$ cat config.mk
export PLATFORM = asap7
export DESIGN_NAME = pipe_seq_ctrl
export DESIGN_NICKNAME = d
export VERILOG_FILES = /design/src/rtl/pipe_seq_ctrl_pkg.sv /design/src/rtl/pipe_hazard_detect.sv /design/src/rtl/pipe_seq_ctrl.sv
export SDC_FILE = /design/constraint.sdc
export NUM_CORES = 1
export LEC_CHECK = 0
export BUFFER_PORTS_ARGS = -buffer_cell BUFx2_ASAP7_75t_R
export CAP_MARGIN = 30
export CORE_MARGIN = 1
export CORE_UTILIZATION = 50
export CORNER = BC
export CTS_BUF_LIST = BUFx4_ASAP7_75t_R
export CTS_CLUSTER_DIAMETER = 5
export CTS_CLUSTER_SIZE = 16
export DETAILED_ROUTE_END_ITERATION = 12
export GPL_TIMING_DRIVEN = 0
export PLACE_DENSITY = 0.86
export SYNTH_ARGS = -nofsm -noshare
export SYNTH_HDL_FRONTEND = slang
export SYNTH_SLANG_ARGS = --single-unit
$ cat constraint.sdc
# times in ps, capacitances in fF
create_clock -name clk -period 590 [get_ports clk]
set_clock_uncertainty 5 [all_clocks]
set_input_delay 0 -clock clk [delete_from_list [all_inputs] [get_ports clk]]
set_output_delay 0 -clock clk [all_outputs]
set_load 5 [all_outputs]
$ cat src/rtl/pipe_seq_ctrl_pkg.sv
`default_nettype none
// ============================================================================
// Module   : pipe_seq_ctrl_pkg
// Brief    : Shared encodings and helpers for the pipeline sequencer.
// Revision : 1.0
// ============================================================================
package pipe_seq_ctrl_pkg;

    typedef logic [2:0] state_t;

    localparam int c_REG_W = 5;

    localparam state_t c_ST_IDLE   = 3'd0;
    localparam state_t c_ST_RUN    = 3'd1;
    localparam state_t c_ST_DRAIN  = 3'd2;
    localparam state_t c_ST_HALTED = 3'd3;
    localparam state_t c_ST_STEP   = 3'd4;

    localparam logic [1:0] c_BR_BEQ  = 2'b00;
    localparam logic [1:0] c_BR_BNE  = 2'b01;
    localparam logic [1:0] c_BR_BLT  = 2'b10;
    localparam logic [1:0] c_BR_NONE = 2'b11;

    localparam logic [2:0] c_DRAIN_DEPTH = 3'd4;

    function automatic logic branch_taken(
        input logic [1:0] br,
        input logic       jump,
        input logic       zero,
        input logic       lt
    );
        return jump
            | ((br == c_BR_BEQ) &  zero)
            | ((br == c_BR_BNE) & ~zero)
            | ((br == c_BR_BLT) &  lt);
    endfunction

endpackage
`default_nettype wire

$ cat src/rtl/pipe_hazard_detect.sv
`default_nettype none
// ============================================================================
// Module   : pipe_hazard_detect
// Brief    : Load-use hazard compare between ID/EX and IF/ID.
// Revision : 1.0
// ============================================================================
module pipe_hazard_detect
    import pipe_seq_ctrl_pkg::*;
(
    input  logic               i_idex_mem_read,
    input  logic [c_REG_W-1:0] i_idex_rd,
    input  logic [c_REG_W-1:0] i_ifid_rs1,
    input  logic [c_REG_W-1:0] i_ifid_rs2,
    input  logic               i_ifid_uses_rs2,
    output logic               o_load_use
);

    // x0 is hard-wired zero, so a load to it never creates a dependency
    assign o_load_use = i_idex_mem_read
                      & (i_idex_rd != '0)
                      & ((i_idex_rd == i_ifid_rs1)
                         | (i_ifid_uses_rs2 & (i_idex_rd == i_ifid_rs2)));

endmodule
`default_nettype wire

$ cat src/rtl/pipe_seq_ctrl.sv
`default_nettype none
// ============================================================================
// Module   : pipe_seq_ctrl
// Brief    : Run/halt/step sequencer with branch redirect and load-use stall.
// Revision : 1.0
// ============================================================================
module pipe_seq_ctrl
    import pipe_seq_ctrl_pkg::*;
(
    input  logic         clk,
    input  logic         reset,
    input  logic         start,
    input  logic         halt_req,
    input  logic         step_req,
    input  logic         idex_mem_read,
    input  logic [4:0]   idex_rd,
    input  logic [4:0]   ifid_rs1,
    input  logic [4:0]   ifid_rs2,
    input  logic         ifid_uses_rs2,
    input  logic [1:0]   mem_branch,
    input  logic         mem_jump,
    input  logic         mem_zero,
    input  logic         mem_lt,
    output logic         pc_write_en,
    output logic         pc_sel,
    output logic         pc_clear,
    output logic         ifid_write_en,
    output logic         ifid_flush,
    output logic         idex_flush,
    output logic         exmem_flush,
    output logic [2:0]   state,
    output logic [31:0]  cycle_cnt
);

    state_t      r_state;
    logic [2:0]  r_drain_cnt;
    logic [31:0] r_cycle_cnt;

    logic w_taken;
    logic w_load_use;
    logic w_stall;
    logic w_active;

    pipe_hazard_detect u_hazard (
        .i_idex_mem_read (idex_mem_read),
        .i_idex_rd       (idex_rd),
        .i_ifid_rs1      (ifid_rs1),
        .i_ifid_rs2      (ifid_rs2),
        .i_ifid_uses_rs2 (ifid_uses_rs2),
        .o_load_use      (w_load_use)
    );

    assign w_taken   = branch_taken(mem_branch, mem_jump, mem_zero, mem_lt);
    assign w_stall   = w_load_use & ~w_taken;
    assign state     = r_state;
    assign cycle_cnt = r_cycle_cnt;

    always_comb begin
        pc_write_en   = 1'b0;
        pc_sel        = 1'b0;
        pc_clear      = 1'b0;
        ifid_write_en = 1'b1;
        ifid_flush    = 1'b0;
        idex_flush    = 1'b0;
        exmem_flush   = 1'b0;
        w_active      = 1'b0;
        case (r_state)
            c_ST_RUN, c_ST_STEP: begin
                pc_write_en = 1'b1;
                w_active    = 1'b1;
            end
            c_ST_DRAIN: begin
                ifid_flush = 1'b1;
                w_active   = 1'b1;
            end
            c_ST_IDLE, c_ST_HALTED: begin
                pc_clear    = start;
                ifid_flush  = 1'b1;
                idex_flush  = 1'b1;
                exmem_flush = 1'b1;
            end
            default: begin
                ifid_flush  = 1'b1;
                idex_flush  = 1'b1;
                exmem_flush = 1'b1;
            end
        endcase
        // A redirect squashes the stalled instruction anyway, so it wins
        if (w_active) begin
            if (w_taken) begin
                pc_sel      = 1'b1;
                pc_write_en = 1'b1;
                ifid_flush  = 1'b1;
                idex_flush  = 1'b1;
                exmem_flush = 1'b1;
            end else if (w_load_use) begin
                pc_write_en   = 1'b0;
                ifid_write_en = 1'b0;
                ifid_flush    = 1'b0;
                idex_flush    = 1'b1;
            end
        end
    end

    always_ff @(posedge clk or posedge reset) begin
        if (reset) begin
            r_state     <= c_ST_IDLE;
            r_drain_cnt <= 3'd0;
            r_cycle_cnt <= 32'd0;
        end else begin
            case (r_state)
                c_ST_IDLE: begin
                    if (start) begin
                        r_state     <= c_ST_RUN;
                        r_cycle_cnt <= 32'd0;
                    end
                end
                c_ST_RUN: begin
                    r_cycle_cnt <= r_cycle_cnt + 32'd1;
                    if (halt_req) begin
                        r_state     <= c_ST_DRAIN;
                        r_drain_cnt <= c_DRAIN_DEPTH;
                    end
                end
                c_ST_DRAIN: begin
                    r_cycle_cnt <= r_cycle_cnt + 32'd1;
                    if (!w_stall) begin
                        if (r_drain_cnt <= 3'd1) begin
                            r_state     <= c_ST_HALTED;
                            r_drain_cnt <= 3'd0;
                        end else begin
                            r_drain_cnt <= r_drain_cnt - 3'd1;
                        end
                    end
                end
                c_ST_HALTED: begin
                    if (start) begin
                        r_state     <= c_ST_RUN;
                        r_cycle_cnt <= 32'd0;
                    end else if (step_req) begin
                        r_state <= c_ST_STEP;
                    end
                end
                c_ST_STEP: begin
                    r_cycle_cnt <= r_cycle_cnt + 32'd1;
                    if (!w_stall) begin
                        r_state     <= c_ST_DRAIN;
                        r_drain_cnt <= c_DRAIN_DEPTH;
                    end
                end
                default: begin
                    r_state <= c_ST_IDLE;
                end
            endcase
        end
    end

endmodule
`default_nettype wire
==> results.json, run 1 <==
{
  "dieArea_um2": 114.3,
  "r2r_start": "cycle_cnt[4]",
  "gp_congestion": 0.5432,
  "post-dp-hpwl_um": 616.4,
  "grt_pass1_vias": 2951,
  "finalCritPeriodShare_pct": 43.77,
  "cts_tree": "done",
  "syn_to_final_growth_pct": 25.87,
  "rr_endpoint": "cycle_cnt[29]",
  "ys_types": 34,
  "critical_path.startpoint_type": "flop",
  "finalNonFillerCells": 477,
  "cts_sinks": 38,
  "post-route-util_pct": 65.73,
  "crit_required_ps": 614,
  "portBuffers": 68,
  "drv_cap": 0,
  "cts_max_path_buffers": 2,
  "grt_pass1_wl_um": 1269,
  "hold_viol": 0,
  "initial_utilization_pct": 52.22,
  "dp_cells": 464,
  "ys_ff_latch": 38,
  "htree_levels": 2,
  "hold_class": "in2async",
  "clock-root-buffer": "BUFx4",
  "synth_largest_area_cell": "DFFASRHQNx1",
  "power_density_mw_per_mm2": 8594,
  "syn-cell-area_um2": 37.76,
  "final_common_cell": "BUFx2",
  "synth_cells": 296,
  "final_nets": 441,
  "nFillCells": 403,
  "tightest_slew_ps": 124.2,
  "crit_path_end_kind": "flop",
  "drive_gt1_share_pct": 37.35,
  "cts_buffers": 5,
  "drt-total-wl_um": 770,
  "max_freq_ghz": 3.872,
  "grtUsageTotal_pct": 8.555,
  "setup-tns-final_ps": 0,
  "drv_slew": 0,
  "postSynthAreaPerCell_um2": 0.1276,
  "die_h_um": 10.69,
  "outcome": "completed",
  "pin_count": 69,
  "wl_per_cell_um": 1.614,
  "critPathMaxFanout": 10,
  "row_count": 31,
  "layout_common_cells": "77 x BUFx2, 49 x INVx1, 38 x DFFASRHQNx1, 38 x TIEHIx1, 36 x AO21x1",
  "diodes": 0,
  "cp_cell_sequence": "OR5x1, OR3x1, AO21x2, OR3x2, BUFx6f, OR4x1, OAI21x1",
  "first_pass_iters": 4,
  "rsz0062_at_grt": "false",
  "synth.top_cell.area_share_pct": 38.15,
  "drt_first_iter_violations": 109,
  "ir_worst_vdd_mv": 2.459,
  "grt_overflow_total": 0,
  "p_leak_nw": 25.94,
  "slew_headroom_pct": 61.17,
  "rrSetupSlack_ps": 332,
  "ant_nets": 0,
  "clk_latency_ps": 42,
  "cp_slowest_cell": "DFFASRHQNx1",
  "die_x_um": 10.69,
  "setup_violations": 0,
  "vias": 3051,
  "cp.arrival_ps": 282,
  "drt-vias-per-instance": 6.396,
  "finalCriticalPeriod_ps": 258.2,
  "whs_ps": 1.836,
  "synth_area_leaders": "DFFASRHQNx1 38%, AO21x1 8.3%, INVx1 5.7%",
  "cts_resized": 0,
  "clkSlewWorstSetupHoldPaths_ps": 19,
  "core_area_um2": 72.32,
  "yosys_warnings": 1,
  "yosysSeqAreaShare_pct": 38.15,
  "critPathKind": "reg2reg",
  "drc": 0,
  "grt_start_max_net_pins": 22,
  "seq_area_um2": 14.41,
  "rr_worst_depth": 7,
  "multi_input_area_um2": 20.38,
  "slowest_delay_ps": 53
}
## where the power goes
group / leakage, nW / internal (W) / switching [W]
registers: 3.89 / 0.0000804 / 0.0000112
logic: 21.5 / 0.000112 / 0.000145
clock network: 0.560 / 0.0000236 / 0.0000364
## through the flow
step | power [W] | setup slack (ps) | instance area [um2]
finish | 0.0004085 | 331.8 | 47.53
global route | 0.0004223 | 326.4 | 47.53
CTS | 0.0004093 | 332.6 | 47.53
floorplan | 0.0003040 | 349.2 | 39.38
detailed placement | 0.0003492 | 335.5 | 46.41
global placement | 0.0003459 | 336.4 | 46.15
## synth_stat cells (all sizes together)
master,instances
OA211,18
OA21,7
AO21,37
AND3,12
OR2,10
NAND2,14
AND4,2
OA22,1
OR4,15
XNOR2,10
AOI211,1
AND2,11
AO22,1
AOI21,2
AO31,1
NOR3,3
INV,50
XOR2,3
AND5,3
AO32,1
TIEHI,1
BUF,8
NOR2,20
OR3,16
OAI21,8
DFFASRHQN,38
OR5,3
## timing repair
action / in CTS / in global routing
hold endpoints to repair: 21 / 0
hold buffers: 5 / 0
setup buffers: 0 / 0
## flip-flops by register name (all words and copies together) (netlist names)
| name | flops |
|---|---|
| state | 3 |
| r_drain_cnt | 3 |
| cycle_cnt | 32 |
## layout make-up
class | count | area share (%)
Clock inverter | 3 | 0.5215
Timing Repair Buffer | 74 | 11.75
Clock buffer | 5 | 1.074
Tap cell | 62 | 3.804
Tie cell | 38 | 3.497
Inverter | 50 | 4.632
Multi-Input combinational cell | 199 | 42.88
Sequential cell | 38 | 30.31
Buffer | 8 | 1.534
## worst max-delay path: cells and delay by family, from the launching register on
kind | cells | cell delay [ps]
AO/OA/AOI/OAI | 2 | 30
buffers and inverters | 1 | 21
flip-flops | 1 | 53
AND/OR/NAND/NOR | 4 | 132
## logic make-up after synthesis
logic type	after synthesis	synth area share [%]
simple gates	109	27.18
compound gates	77	21.27
buf+inv	58	7.761
flops	38	38.15
xor+xnor	13	5.521
other cells	1	0.1158
## layer usage
| layer | wire length [um] | track usage [%] | vias to the layer above |
|---|---|---|---|
| M1 | - | - | 1210 |
| M2 | 259 | 16.88 | 1617 |
| M3 | 399 | 18.55 | 183 |
| M4 | 80 | 3.282 | 41 |
| M5 | 31 | 2.851 | 0 |
| M6 | 0 | 0 | 0 |
| M7 | 0 | 0 | - |
## worst max-delay path by stage
| stage | from | endpoint | slack, ps |
|---|---|---|---|
| final | cycle_cnt[4] | cycle_cnt[29] | 332 |
| after global routing | cycle_cnt[4] | cycle_cnt[28] | 326 |
| after CTS | cycle_cnt[4] | cycle_cnt[29] | 333 |
| after detailed placement | cycle_cnt[4] | cycle_cnt[29] | 336 |
| after global placement | cycle_cnt[4] | cycle_cnt[29] | 336 |
| after floorplan | cycle_cnt[4] | cycle_cnt[28] | 349 |
(Power assumes the default switching activity.)
==> run 2, diff against run 1 <==
==> constraint.sdc (replaced) <==
# times in ps, capacitances in fF
create_clock -name clk -period 250 [get_ports clk]
set_clock_uncertainty 5 [all_clocks]
set_input_delay 0 -clock clk [delete_from_list [all_inputs] [get_ports clk]]
set_output_delay 0 -clock clk [all_outputs]
set_load 5 [all_outputs]
==> run 2 against run 1 <==
  * Maximum frequency rose by 5.5%
  * Via count shrank 1.3%
  * Critical path depth increased by 1
  * Flip-flop and latch count is the same
  * Worst setup slack worse by 330 ps
  * Die area is the same
  * Critical path type unchanged
  * Critical endpoint unchanged
  * Largest power group unchanged
==> results.json, run 2 (synthesized netlist as in run 1, its figures left out) <==
{
  "multi_input_area_um2": 20.38,
  "post-dp-hpwl_um": 616.4,
  "final_nets": 446,
  "finalCritPeriodShare_pct": 97.96,
  "seq_area_um2": 14.41,
  "syn_to_final_growth_pct": 27.18,
  "outcome": "completed",
  "slowest_delay_ps": 47,
  "tightest_slew_ps": 124.4,
  "clkSlewWorstSetupHoldPaths_ps": 19,
  "drt-total-wl_um": 774,
  "diodes": 0,
  "largest_reg_flops": 32,
  "drv_cap": 0,
  "cp_cell_sequence": "BUFx6f, XOR2x2, NAND2x1, AO21x2, OR3x2, BUFx6f, OR4x1, OAI21x1",
  "clk_latency_ps": 42,
  "cp.arrival_ps": 269,
  "ir_worst_vdd_mv": 5.838,
  "cts_tree": "done",
  "p_leak_nw": 26.59,
  "grt_overflow_total": 0,
  "htree_levels": 2,
  "layout_common_cells": "77 x BUFx2, 49 x INVx1, 38 x DFFASRHQNx1, 38 x TIEHIx1, 36 x AO21x1",
  "critPathKind": "reg2reg",
  "crit_path_end_kind": "flop",
  "crit_top_cell": "BUFx6f",
  "grt_pass1_wl_um": 1275,
  "ant_nets": 0,
  "dieArea_um2": 114.3,
  "cts_max_path_buffers": 2,
  "clock-root-buffer": "BUFx4",
  "drt-vias-per-instance": 6.245,
  "critPathMaxFanout": 10,
  "row_count": 31,
  "drv_slew": 0,
  "critical_path.startpoint_type": "flop",
  "power_density_mw_per_mm2": 20450,
  "initial_utilization_pct": 52.22,
  "setup_ws_ps": 5.105,
  "cts_sinks": 38,
  "slew_headroom_pct": 61.14,
  "cp_slowest_cell": "DFFASRHQNx1",
  "die_h_um": 10.69,
  "whs_ps": 1.902,
  "power.total_w": 0.0009821,
  "hold_class": "in2async",
  "dp_slack_ps": -4.488,
  "cts_buffers": 5,
  "rsz0062_at_grt": "false",
  "portBuffers": 68,
  "wl_per_cell_um": 1.606,
  "nFillCells": 405,
  "first_pass_iters": 4,
  "hold_viol": 0,
  "max_freq_ghz": 4.083,
  "gp_congestion": 0.5432,
  "finalCriticalPeriod_ps": 244.9,
  "setup_violations": 0,
  "core_area_um2": 72.32,
  "crit_required_ps": 274,
  "final_common_cell": "BUFx2",
  "pin_count": 69,
  "vias": 3010,
  "grt_pass1_vias": 2958,
  "grtUsageTotal_pct": 8.599,
  "grt_start_max_net_pins": 22,
  "drive_gt1_share_pct": 38.10,
  "drt_first_iter_violations": 100,
  "die_x_um": 10.69,
  "drc": 0
}
run 2: through the flow:
step                TNS [ps]  instances  utilization, %  area (um2)
CTS                        0        480           66.09       47.79
floorplan                  0        333               -       39.38
global route               0        482           66.41       48.03
finish                     0        482           66.41       48.03
detailed placement    -8.775        464           64.17       46.41
global placement      -6.984        463           63.81       46.15
run 2: worst max-delay path: cells and delay by family, from the launching register on:
kind                      cells  cell delay, ps
xor gates and xnor gates      1              27
buffers and inverters         2              41
DFF                           1              47
and+or+nand+nor               3              75
AOI/OAI and AO/OA             2              33
run 2: cell type report:
class	instances	share of cell area (%)
Multi-Input combinational cell	199	42.44
Clock inverter	3	0.5161
Timing Repair Buffer	79	12.54
Buffer	8	1.639
Clock buffer	5	1.063
Tie cell	38	3.461
Sequential cell	38	29.99
Tap cell	62	3.764
Inverter	50	4.584
run 2: routing by layer:
layer / track usage (%) / routed length, um
M2: 16.98 / 263
M3: 18.66 / 398
M4: 3.282 / 81
M5: 2.851 / 31
M6: 0 / 0
M7: 0 / 0
run 2: worst paths after layout:
check	startpoint	end	slack (ps)	cells past startpoint
min reg2reg	r_drain_cnt[0]	r_drain_cnt[0]	35	1
max reg2reg	state[0]	cycle_cnt[29]	5	8
max	state[0]	cycle_cnt[29]	5	8
min	reset	cycle_cnt[29]	2	4
min in group clk	halt_req	r_drain_cnt[2]	4	5
max in group asynchronous	reset	cycle_cnt[17]	178	5
run 2: timing repair:
item                                    4_1_cts  5_1_grt
setup buffers                                 3        2
gates resized for setup                       0        1
pin swaps                                     1        0
hold buffers                                  5        0
endpoints found under the setup margin        2        2
gates cloned                                  0        0
hold endpoints to repair                     21        0
run 2: power by group:
| part | switching, W | internal, W |
|---|---|---|
| Sequential | 0.0000225 | 0.000190 |
| Clock | 0.0000856 | 0.0000556 |
| Combinational | 0.000349 | 0.000279 |
